[config.mk]
export PLATFORM = asap7
export DESIGN_NAME = pll_lock_controller
export DESIGN_NICKNAME = d
export VERILOG_FILES = /design/src/rtl/pll_lock_controller.sv
export SDC_FILE = /design/constraint.sdc
export NUM_CORES = 1
export LEC_CHECK = 0
export BUFFER_PORTS_ARGS = -buffer_cell BUFx2_ASAP7_75t_R
export CORE_MARGIN = 2.5
export CORE_UTILIZATION = 50
export CORNER = WC
export CTS_CLUSTER_SIZE = 25
export DETAILED_ROUTE_END_ITERATION = 7
export GPL_TIMING_DRIVEN = 0
export PLACE_DENSITY = 0.83
export SYNTH_ARGS = -nofsm -noshare
export SYNTH_HDL_FRONTEND = slang
export SYNTH_SLANG_ARGS = --single-unit
[constraint.sdc]
# times in ps, capacitances in fF
create_clock -name clk -period 590 [get_ports clk]
set_clock_uncertainty 5 [all_clocks]
set_input_delay 59 -clock clk [delete_from_list [all_inputs] [get_ports clk]]
set_output_delay 59 -clock clk [all_outputs]
set_load 10 [all_outputs]
[src/rtl/pll_lock_controller.sv]
// PLL loop-filter sequencer: measures phase-detector activity per window, switches
// the filter between acquisition and tracking gains, reports lock and retries on timeout.
`timescale 1ns/1ps

module pll_lock_controller #(
   parameter int                 WINDOW              = 64,
   parameter int                 ACT_LOCK_MAX        = 2,
   parameter int                 ACT_UNLOCK_MIN      = 8,
   parameter int                 LOCK_WINDOWS        = 4,
   parameter int                 UNLOCK_WINDOWS      = 2,
   parameter int                 ACQ_TIMEOUT_WINDOWS = 256,
   parameter int                 MAX_RETRIES         = 3,
   parameter logic signed [15:0] KP_ACQ              = 16'sd7,
   parameter logic signed [15:0] KI_ACQ              = 16'sd4,
   parameter logic signed [15:0] KP_TRK              = 16'sd2,
   parameter logic signed [15:0] KI_TRK              = 16'sd1
) (
   input  logic               clk,
   input  logic               rst_n,
   input  logic               enable,
   input  logic               up,
   input  logic               down,
   output logic signed [15:0] kp,
   output logic signed [15:0] ki,
   output logic               lpf_clear,
   output logic               locked,
   output logic               fail,
   output logic [2:0]         state,
   output logic [3:0]         retry_cnt
);

   localparam int WW = $clog2(WINDOW);
   localparam int AW = $clog2(WINDOW + 1);
   localparam int QW = $clog2(LOCK_WINDOWS + 1);
   localparam int NW = $clog2(UNLOCK_WINDOWS + 1);
   localparam int TW = $clog2(ACQ_TIMEOUT_WINDOWS + 1);

   localparam logic [WW-1:0] WIN_LAST   = WW'(WINDOW - 1);
   localparam logic [AW-1:0] QUIET_MAX  = AW'(ACT_LOCK_MAX);
   localparam logic [AW-1:0] NOISY_MIN  = AW'(ACT_UNLOCK_MIN);
   localparam logic [QW-1:0] LOCK_CNT   = QW'(LOCK_WINDOWS);
   localparam logic [NW-1:0] UNLOCK_CNT = NW'(UNLOCK_WINDOWS);
   localparam logic [TW-1:0] TIMEOUT    = TW'(ACQ_TIMEOUT_WINDOWS);
   localparam logic [3:0]    RETRY_MAX  = 4'(MAX_RETRIES);

   typedef enum logic [2:0] {
      S_IDLE    = 3'd0,
      S_CLEAR   = 3'd1,
      S_ACQUIRE = 3'd2,
      S_TRACK   = 3'd3,
      S_FAIL    = 3'd4
   } state_e;

   state_e        state_q,  state_d;
   logic [WW-1:0] win_q,    win_d;
   logic [AW-1:0] act_q,    act_d;
   logic [QW-1:0] quiet_q,  quiet_d;
   logic [NW-1:0] noisy_q,  noisy_d;
   logic [TW-1:0] acqwin_q, acqwin_d;
   logic [3:0]    retry_q,  retry_d;

   logic          active;
   logic          win_end;
   logic [AW-1:0] act_total;
   logic [QW-1:0] quiet_inc;
   logic [NW-1:0] noisy_inc;
   logic [TW-1:0] acqwin_inc;

   // Window evaluation includes the activity of the final window cycle itself.
   always_comb begin
      active     = up ^ down;
      win_end    = (win_q == WIN_LAST);
      act_total  = act_q + AW'(active);
      quiet_inc  = (act_total <= QUIET_MAX) ? quiet_q + 1'b1 : '0;
      noisy_inc  = (act_total >= NOISY_MIN) ? noisy_q + 1'b1 : '0;
      acqwin_inc = acqwin_q + 1'b1;
   end

   always_comb begin
      // NOTE: every variable gets a default before the case so no path leaves it
      // unassigned; a missing default here would infer a latch.
      state_d  = state_q;
      win_d    = '0;
      act_d    = '0;
      quiet_d  = quiet_q;
      noisy_d  = noisy_q;
      acqwin_d = acqwin_q;
      retry_d  = retry_q;

      if (!enable) begin
         state_d = S_IDLE;
      end else begin
         case (state_q)
            S_IDLE: begin
               state_d = S_CLEAR;
               retry_d = '0;
            end

            S_CLEAR: begin
               state_d  = S_ACQUIRE;
               quiet_d  = '0;
               noisy_d  = '0;
               acqwin_d = '0;
            end

            S_ACQUIRE: begin
               win_d = win_q + 1'b1;
               act_d = win_end ? '0 : act_total;
               if (win_end) begin
                  quiet_d  = quiet_inc;
                  acqwin_d = acqwin_inc;
                  // Lock is tested first so it wins over a coincident timeout.
                  if (quiet_inc == LOCK_CNT) begin
                     state_d = S_TRACK;
                     quiet_d = '0;
                     noisy_d = '0;
                  end else if (acqwin_inc == TIMEOUT) begin
                     if (retry_q == RETRY_MAX) begin
                        state_d = S_FAIL;
                     end else begin
                        state_d = S_CLEAR;
                        retry_d = retry_q + 1'b1;
                     end
                  end
               end
            end

            S_TRACK: begin
               win_d = win_q + 1'b1;
               act_d = win_end ? '0 : act_total;
               if (win_end) begin
                  noisy_d = noisy_inc;
                  if (noisy_inc == UNLOCK_CNT) begin
                     state_d  = S_ACQUIRE;
                     noisy_d  = '0;
                     quiet_d  = '0;
                     acqwin_d = '0;
                  end
               end
            end

            S_FAIL: state_d = S_FAIL;

            default: state_d = S_IDLE;
         endcase
      end

      // A new state always starts a fresh measurement window.
      if (state_d != state_q) begin
         win_d = '0;
         act_d = '0;
      end
   end

   // NOTE: sequential state uses non-blocking assignments only, so every register
   // samples its _d value from the same edge regardless of statement order.
   always_ff @(posedge clk or negedge rst_n) begin
      if (!rst_n) begin
         state_q  <= S_IDLE;
         win_q    <= '0;
         act_q    <= '0;
         quiet_q  <= '0;
         noisy_q  <= '0;
         acqwin_q <= '0;
         retry_q  <= '0;
      end else begin
         state_q  <= state_d;
         win_q    <= win_d;
         act_q    <= act_d;
         quiet_q  <= quiet_d;
         noisy_q  <= noisy_d;
         acqwin_q <= acqwin_d;
         retry_q  <= retry_d;
      end
   end

   // Moore decode straight from the state register, so reset reaches the outputs asynchronously.
   always_comb begin
      kp        = (state_q == S_TRACK) ? KP_TRK : KP_ACQ;
      ki        = (state_q == S_TRACK) ? KI_TRK : KI_ACQ;
      lpf_clear = (state_q == S_IDLE) || (state_q == S_CLEAR) || (state_q == S_FAIL);
      locked    = (state_q == S_TRACK);
      fail      = (state_q == S_FAIL);
      state     = state_q;
      retry_cnt = retry_q;
   end

endmodule
==> results.tsv, run 1 <==
metric	value	unit
clk sinks	34	
# Max-Cap Violations	0	
CTS buffer count	5	
gr ovfl total	0	
hold_ws	12.37	ps
Critical Path AT	565	ps
CP required	633	ps
core box area	59.60	um2
die area	167.9	um2
yosys warns	1	
outcome	finished clean	
Slew Limit Headroom	0.2994	
initial core utilization	0.5311	
max-slew violations	0	
synthesized instance count	242	
pre-CTS WS	78.16	ps
GRT Util Overall	0.04437	
fin worst setup slack	68.33	ps
total power	0.1437	mW
CTS Buffer Depth	2	
fmax	1.917	GHz
combinational power share	0.384	
Final Setup Violations	0	
share of cells above drive strength 1	0.3495	
Power per Cell Area	3771	nW/um2
antenna cells	0	
ys async rst share	1.000	
Worst VDD drop	0.0009751	V
leading area contributor after synthesis	DFFASRHQNx1	
Core Util, Final	0.6394	
Synth top area share	0.4072	
Post-DP HPWL	485.2	um
Final Hold Vio Count	0	
master of the slowest instance on the critical path	DFFASRHQNx1	
Unique masters post-synth	33	
Switch Pwr	0.06003	mW
final net count	333	
Seq/Total Area, Yosys	0.4072	
switch share	0.4176	
Buffers on Ports	18	
Worst path top cell family by delay	simple AND/OR/NAND/NOR gates	
Reg2Reg Depth	5	
vias in the first global route	2053	
worst r2r dst	retry_cnt[1]$_DFFE_PN0P_	
r2r setup slk	68	ps
Area contributors post-synth	DFFASRHQNx1 41%, BUFx2 8.3%, OAI21x1 5.2%	
worst skew pair latency	78	ps
syn avg cell area	0.1308	um2
via count of the routed design	2228	
kind of end point of the critical path	flip-flop	
Worst Hold Class	in -> async	
crit path launch type	flip-flop	
flops & latches, synth	34	
Internal	0.08328	mW
I/O pin total	47	
Setup CP Type	reg -> reg	
Reg power frac	0.371	
largest net degree at the start of global routing	35	
root buf cell	BUFx2	
RSZ-0062 raised after global routing	false	
Critical Path, Cell by Cell	OR4x2, OR5x2, AOI211x1, AND4x1, AO21x2	
Post-synth top cells	36 x BUFx2, 34 x DFFASRHQNx1, 18 x AND3x1	
setup bufs post-CTS	0	
Leakage Power	422.5	nW
Final min period	521.7	ps
Final ANT Viol Nets	0	
residual DRC count	0	
clock network power share	0.246	
DIE WIDTH	12.96	um
DR pass1 iterations	4	
CTS tree	built	
CP max FO	7	
TNS Setup	0	ps
r2r startpoint	acqwin_q[0]$_DFFE_PN0P_	
routed vias/inst	5.787	
prevailing post-synth register cell	DFFASRHQNx1	
Die Ht	12.96	um
H-Tree Depth	2	
GPL Wtd Cong	0.5595	
clock-pin transition on the worst setup and hold timing paths	47	ps
synthesized cell area	31.65	um2
P&R area growth vs syn	20.41	%
fin crit share	0.8842	
global-route wire length before repair	979	um
initial drt markers	102	
WL/cell	1.566	um
Worst Path Buf+Inv	0	
Post-Route WL	603	um
# rows	28	
slowest cell delay on critical path	133	ps
most frequent cell after synthesis	BUFx2	
worst slew pin tran	224.2	ps
## what timing repair did
item / CTS / global route
endpoints found under the hold margin: 0 / 1
gates resized for setup: 0 / 0
hold buffers: 0 / 1
setup endpoints to repair: 0 / 0
## metrics by stage
stage / instance area (um2) / std cells
2_1_floorplan: 34.28 / 302
3_3_place_gp: 37.22 / 376
3_5_place_dp: 37.22 / 376
4_1_cts: 38.04 / 384
5_1_grt: 38.11 / 385
6_report: 38.11 / 385
## cell families after synthesis
| group | share of synthesized area |
|---|---|
| AO/OA/AOI/OAI | 0.1723 |
| buffers and inverters | 0.1119 |
| other | 0.002764 |
| AND/OR/NAND/NOR | 0.2856 |
| XOR/XNOR | 0.02027 |
| flip-flops | 0.4072 |
## per-layer routing
| metal | GRT usage | up-vias | routed length [um] |
|---|---|---|---|
| M1 | - | 900 | - |
| M2 | 0.08870 | 1170 | 205 |
| M3 | 0.08958 | 123 | 305 |
| M4 | 0.02097 | 35 | 62 |
| M5 | 0.01675 | 0 | 29 |
| M6 | 0 | 0 | 0 |
| M7 | 0 | - | 0 |
## cell usage in the layout, fill, tap and decap left out, types with 9 or more instances in the layout
cell / Yosys / layout
BUFx2: 36 / 61
TIEHIx1: 1 / 35
DFFASRHQNx1: 34 / 34
TIELOx1: 1 / 27
AND3x1: 18 / 18
INVx1: 17 / 17
NAND2x1: 16 / 16
AND2x2: 15 / 15
OAI21x1: 14 / 14
OR3x1: 12 / 12
OA21x2: 12 / 12
NOR2x1: 11 / 11
AO21x1: 9 / 9
## flip-flops by register name, indices dropped and copies added, names as in the netlist
name / count
state: 3
win_q: 6
retry_cnt: 4
act_q: 7
noisy_q: 2
quiet_q: 3
acqwin_q: 9
## final cells by class
class | instances | area, um2
plain buffers | 38 | 2.799
fillers | 362 | 21.49
well taps | 56 | 1.633
tie cells | 62 | 2.712
clock buffers | 8 | 0.8165
multi-input cells | 151 | 15.13
flip-flops and latches | 34 | 12.89
repair buffers | 19 | 1.385
inverters | 17 | 0.7436
## power by group through the flow
stage                     clock network, mW  logic [mW]  registers (mW)
final                                0.0353      0.0552          0.0533
after CTS                            0.0357      0.0549          0.0533
after floorplan                           0      0.0491          0.0531
after global placement                    0      0.0542          0.0541
after global routing                 0.0374      0.0576          0.0541
after detailed placement                  0      0.0549          0.0545
## worst max-delay path by stage
stage	cells past startpoint	startpoint	to	slack, ps
final	5	acqwin_q[0]$_DFFE_PN0P_	retry_cnt[1]$_DFFE_PN0P_	68
after global routing	5	acqwin_q[0]$_DFFE_PN0P_	retry_cnt[1]$_DFFE_PN0P_	59
after CTS	7	acqwin_q[0]$_DFFE_PN0P_	state[0]$_DFF_PN0_	69
after detailed placement	7	acqwin_q[0]$_DFFE_PN0P_	state[0]$_DFF_PN0_	78
after global placement	7	acqwin_q[0]$_DFFE_PN0P_	state[0]$_DFF_PN0_	80
after floorplan	4	state[0]$_DFF_PN0_	ki[0]	72
No activity file was read; power rests on OpenSTA's default activity.
==> inputs of run 2 (changes only) <==
--- a/config.mk
+++ b/config.mk
@@ -11,7 +11,6 @@
 export CORNER = WC
 export CTS_CLUSTER_SIZE = 25
 export DETAILED_ROUTE_END_ITERATION = 7
-export GPL_TIMING_DRIVEN = 0
 export PLACE_DENSITY = 0.83
 export SYNTH_ARGS = -nofsm -noshare
 export SYNTH_HDL_FRONTEND = slang
==> results.tsv, run 2 (synthesis gave the netlist of run 1 again) <==
metric	value	unit
crit path launch type	flip-flop	
CTS Buffer Depth	2	
GPL Wtd Cong	0.5584	
max-slew violations	0	
slowest cell delay on critical path	135	ps
r2r startpoint	acqwin_q[0]$_DFFE_PN0P_	
Post-Route WL	607	um
max reg flops	9	
clock-pin transition on the worst setup and hold timing paths	53	ps
GR Util M4	0.02550	
Top reg by flops	acqwin_q	
share of cells above drive strength 1	0.2671	
Worst VDD drop	0.001053	V
routed vias/inst	6.261	
initial drt markers	109	
Setup CP Type	reg -> reg	
r2r setup slk	74	ps
outcome	finished clean	
commonest non-fill, non-tap cell in the layout	TIEHIx1	
Final Hold Vio Count	0	
Critical Path AT	561	ps
fmax	1.938	GHz
wire length on M4	60	um
# rows	28	
Slew Limit Headroom	0.2817	
worst slew pin tran	229.9	ps
Critical Path, Cell by Cell	OR4x2, OR5x2, AOI211x1, AND4x1, AO21x2	
worst skew pair latency	78	ps
Final ANT Viol Nets	0	
M2 WL	207	um
gr ovfl total	0	
final net count	296	
RSZ-0062 raised after global routing	false	
global-route wire length before repair	957	um
Leakage Power	345.2	nW
TNS Setup	0	ps
Final Cell Area	35.39	um2
root buf cell	BUFx2	
via count of the routed design	2179	
Reg2Reg Depth	5	
H-Tree Depth	2	
biggest regs	acqwin_q: 9 flops, act_q: 7 flops, win_q: 6 flops	
Final min period	515.9	ps
initial core utilization	0.5311	
Final Setup Violations	0	
WL/cell	1.744	um
placed cell area	34.50	um2
master of the slowest instance on the critical path	DFFASRHQNx1	
Power per Cell Area	3965	nW/um2
CTS buffer count	5	
kind of end point of the critical path	flip-flop	
grt M3 use	0.08614	
M2 GRT Util	0.08791	
Post-DP HPWL	473.1	um
M3 routed WL	310	um
DIE WIDTH	12.96	um
worst r2r dst	retry_cnt[1]$_DFFE_PN0P_	
Die Ht	12.96	um
largest net degree at the start of global routing	35	
fin crit share	0.8744	
Top Usage Layer GRT	M2	
DR pass1 iterations	2	
Worst Hold Class	in -> async	
CTS tree	built	
core box area	59.60	um2
P&R area growth vs syn	11.79	%
Core Util, Final	0.5937	
Buffers on Ports	18	
GRT Util Overall	0.04342	
antenna cells	0	
I/O pin total	47	
most frequent cells in the layout	35 x TIEHIx1, 34 x DFFASRHQNx1, 27 x TIELOx1	
# Max-Cap Violations	0	
die area	167.9	um2
CP max FO	7	
CP required	635	ps
clk sinks	34	
residual DRC count	0	
vias in the first global route	1987	
run 2: cell count changes in the layout (fill, tap and decap cells not counted), sizes merged:
cell	change
BUF	-37
run 2: cell type report:
type,count,area (um2)
Fill cell,342,24.22
Multi-Input combinational cell,151,15.13
Sequential cell,34,12.89
Tie cell,62,2.712
Tap cell,56,1.633
Timing Repair Buffer,20,1.458
Clock buffer,8,0.8165
Inverter,17,0.7436
run 2: where the power goes:
part	internal, mW	switching, mW
clock network	0.0180	0.0179
logic	0.0180	0.0327
registers	0.0439	0.00932
total	0.0800	0.0599
run 2: what timing repair did:
item	CTS	global route
setup buffers	0	0
hold buffers	0	1
endpoints found under the hold margin	0	1
endpoints found under the setup margin	0	0
gates resized for setup	0	0
run 2: layer usage:
layer / vias up / part of all wire
M6: 0 / 0
M7: - / 0
M5: 0 / 0.046
M3: 120 / 0.51
M2: 1198 / 0.34
M1: 826 / -
M4: 35 / 0.099
run 2: metrics by stage:
step / hold WS [ps] / std cells / total power, mW / worst slack, ps
after floorplan: 25.75 / 302 / 0.1022 / 72.15
after global placement: 77.63 / 339 / 0.1044 / 90.70
after detailed placement: 77.35 / 339 / 0.1052 / 86.55
after CTS: 1.080 / 347 / 0.1404 / 76.08
after global routing: 12.33 / 348 / 0.1456 / 60.11
final: 8.067 / 348 / 0.1403 / 74.10
run 2: how the worst max path moves through the flow:
stage	start	to	slack [ps]	cells after the start
after floorplan	state[0]$_DFF_PN0_	ki[0]	72	4
after global placement	acqwin_q[0]$_DFFE_PN0P_	retry_cnt[1]$_DFFE_PN0P_	91	5
after detailed placement	acqwin_q[0]$_DFFE_PN0P_	retry_cnt[2]$_DFFE_PN0P_	87	5
after CTS	acqwin_q[0]$_DFFE_PN0P_	retry_cnt[1]$_DFFE_PN0P_	76	5
after global routing	acqwin_q[0]$_DFFE_PN0P_	retry_cnt[1]$_DFFE_PN0P_	60	5
final	acqwin_q[0]$_DFFE_PN0P_	retry_cnt[1]$_DFFE_PN0P_	74	5
run 2: worst max-delay path, delay by kind of cell, from the launching register on:
kind | cells | cell delay [ps]
flip-flops | 1 | 135
AO/OA/AOI/OAI | 2 | 82
AND/OR/NAND/NOR | 3 | 264
==> inputs of run 3 (changes only) <==
--- a/config.mk
+++ b/config.mk
@@ -5,13 +5,16 @@
 export SDC_FILE = /design/constraint.sdc
 export NUM_CORES = 1
 export LEC_CHECK = 0
+export ABC_AREA = 1
 export BUFFER_PORTS_ARGS = -buffer_cell BUFx2_ASAP7_75t_R
+export CAP_MARGIN = 30
+export CORE_ASPECT_RATIO = 0.75
 export CORE_MARGIN = 2.5
 export CORE_UTILIZATION = 50
 export CORNER = WC
 export CTS_CLUSTER_SIZE = 25
 export DETAILED_ROUTE_END_ITERATION = 7
-export PLACE_DENSITY = 0.83
+export PLACE_DENSITY = 0.82
 export SYNTH_ARGS = -nofsm -noshare
 export SYNTH_HDL_FRONTEND = slang
 export SYNTH_SLANG_ARGS = --single-unit
==> results.tsv, run 3 <==
metric	value	unit
Final Setup Violations	0	
initial core utilization	0.5261	
Top reg by flops	acqwin_q	
CTS tree	built	
outcome	finished clean	
global-route wire length before repair	1052	um
root buf cell	BUFx2	
RSZ-0062 raised after global routing	false	
pre-CTS WS	45.45	ps
prevailing post-synth register cell	DFFASRHQNx1	
commonest non-fill, non-tap cell in the layout	INVx1	
Die Ht	12.34	um
routed vias/inst	5.997	
kind of end point of the critical path	flip-flop	
fin crit share	0.9362	
worst slew pin tran	230.9	ps
Buffers on Ports	18	
via count of the routed design	2363	
max reg flops	9	
Setup CP Type	reg -> reg	
FF+latch area	12.89	um2
# Max-Cap Violations	0	
antenna cells	0	
largest net degree at the start of global routing	35	
residual DRC count	0	
Slew Limit Headroom	0.2785	
Final min period	552.3	ps
yosys warns	1	
Leakage Power	398.0	nW
Unique masters post-synth	30	
CP required	631	ps
TNS Setup	0	ps
crit path launch type	flip-flop	
clock-pin transition on the worst setup and hold timing paths	49	ps
clk sinks	34	
Final Hold Vio Count	0	
DR pass1 iterations	2	
Post-CTS Resized	0	
gr ovfl total	0	
core box area	68.23	um2
multi-input logic area	17.92	um2
Core Util, Final	0.5814	
Area contributors post-synth	DFFASRHQNx1 36%, NAND2x1 7.8%, BUFx2 6.9%	
synthesized cell area	35.90	um2
fmax	1.810	GHz
Post-Route WL	646	um
H-Tree Depth	2	
Inst Count DP	386	
leading area contributor after synthesis	DFFASRHQNx1	
Hold-fix buffers, CTS	0	
WL/cell	1.640	um
DIE WIDTH	14.78	um
setup bufs post-CTS	0	
vias in the first global route	2164	
placed cell area	38.78	um2
P&R area growth vs syn	10.52	%
max-slew violations	0	
biggest regs	acqwin_q: 9 flops, act_q: 7 flops, win_q: 6 flops	
CP max FO	7	
# rows	26	
fin worst setup slack	37.66	ps
Seq/Total Area, Yosys	0.3591	
GRT Util Overall	0.04370	
Synth top area share	0.3591	
final net count	346	
GPL Wtd Cong	0.5395	
fill count	371	
ys async rst share	1.000	
syn avg cell area	0.1242	um2
CTS Buffer Depth	2	
Post-DP HPWL	540.5	um
Critical Path AT	594	ps
Post-synth top cells	45 x INVx1, 34 x BUFx2, 34 x DFFASRHQNx1	
Worst Hold Class	in -> async	
Power per Cell Area	2727	nW/um2
Final Cell Area	39.67	um2
Worst VDD drop	0.001063	V
die area	182.4	um2
CTS buffer count	5	
initial drt markers	28	
Non-Filler Instances	394	
Final ANT Viol Nets	0	
flops & latches, synth	34	
synthesized instance count	289	
I/O pin total	47	
most frequent cells in the layout	45 x INVx1, 35 x TIEHIx1, 34 x DFFASRHQNx1	
worst skew pair latency	77	ps
most frequent cell after synthesis	INVx1	
share of cells above drive strength 1	0.2193	
run 3: report_power, final:
group          switching [mW]  internal, mW
logic                  0.0259       0.00731
registers             0.00253        0.0343
clock network          0.0177        0.0201
run 3: final cells by class:
type                    count  area share
flip-flops and latches     34      0.3249
well taps                  52     0.03822
multi-input cells         168      0.4517
tie cells                  62     0.06836
repair buffers             22     0.04043
clock buffers               8     0.02242
inverters                  48     0.05402
run 3: cell families after synthesis:
| family | after synthesis | share of synthesized area |
|---|---|---|
| buffers and inverters | 85 | 0.1393 |
| AND/OR/NAND/NOR | 110 | 0.3054 |
| other | 2 | 0.002437 |
| XOR/XNOR | 6 | 0.02681 |
| AO/OA/AOI/OAI | 52 | 0.1669 |
| flip-flops | 34 | 0.3591 |
run 3: worst max-delay path, stage by stage (launching register included):
cell and delay (ps):
DFFASRHQNx1 116, NOR2x2 31, AND2x2 39, NAND2x2 25, NOR2x2 24, NAND2x1 44
AO21x1 60, NOR2x1 41, NAND2x1 61, NOR2x1 46, OAI22x1 26
run 3: metal layers:
metal	wire length, um	track usage	part of all wire	up-vias
M4	57	0.01686	0.088	37
M5	31	0.01362	0.048	0
M2	265	0.1041	0.41	1279
M6	0	0	0	0
M1	-	-	-	914
M3	291	0.07857	0.45	133
M7	0	0	0	-
run 3: metrics by stage:
stage / power [mW] / hold slack [ps]
6_report: 0.1082 / 11.58
5_1_grt: 0.1118 / 11.38
4_1_cts: 0.1081 / 12.35
3_5_place_dp: 0.07118 / 76.38
3_3_place_gp: 0.07072 / 76.48
2_1_floorplan: 0.07006 / 25.75
run 3: worst paths after layout:
path	from	to	slack, ps	depth (start not counted)
worst max register to register	win_q[0]$_DFF_PN0_	acqwin_q[1]$_DFFE_PN0P_	38	10
worst min register to register	quiet_q[2]$_DFFE_PN0P_	quiet_q[2]$_DFFE_PN0P_	74	1
worst max-delay path	win_q[0]$_DFF_PN0_	acqwin_q[1]$_DFFE_PN0P_	38	10
max in group asynchronous	rst_n	quiet_q[1]$_DFFE_PN0P_	511	1
min in group clk	enable	state[0]$_DFF_PN0_	13	3
worst min-delay path	rst_n	act_q[0]$_DFF_PN0_	12	1
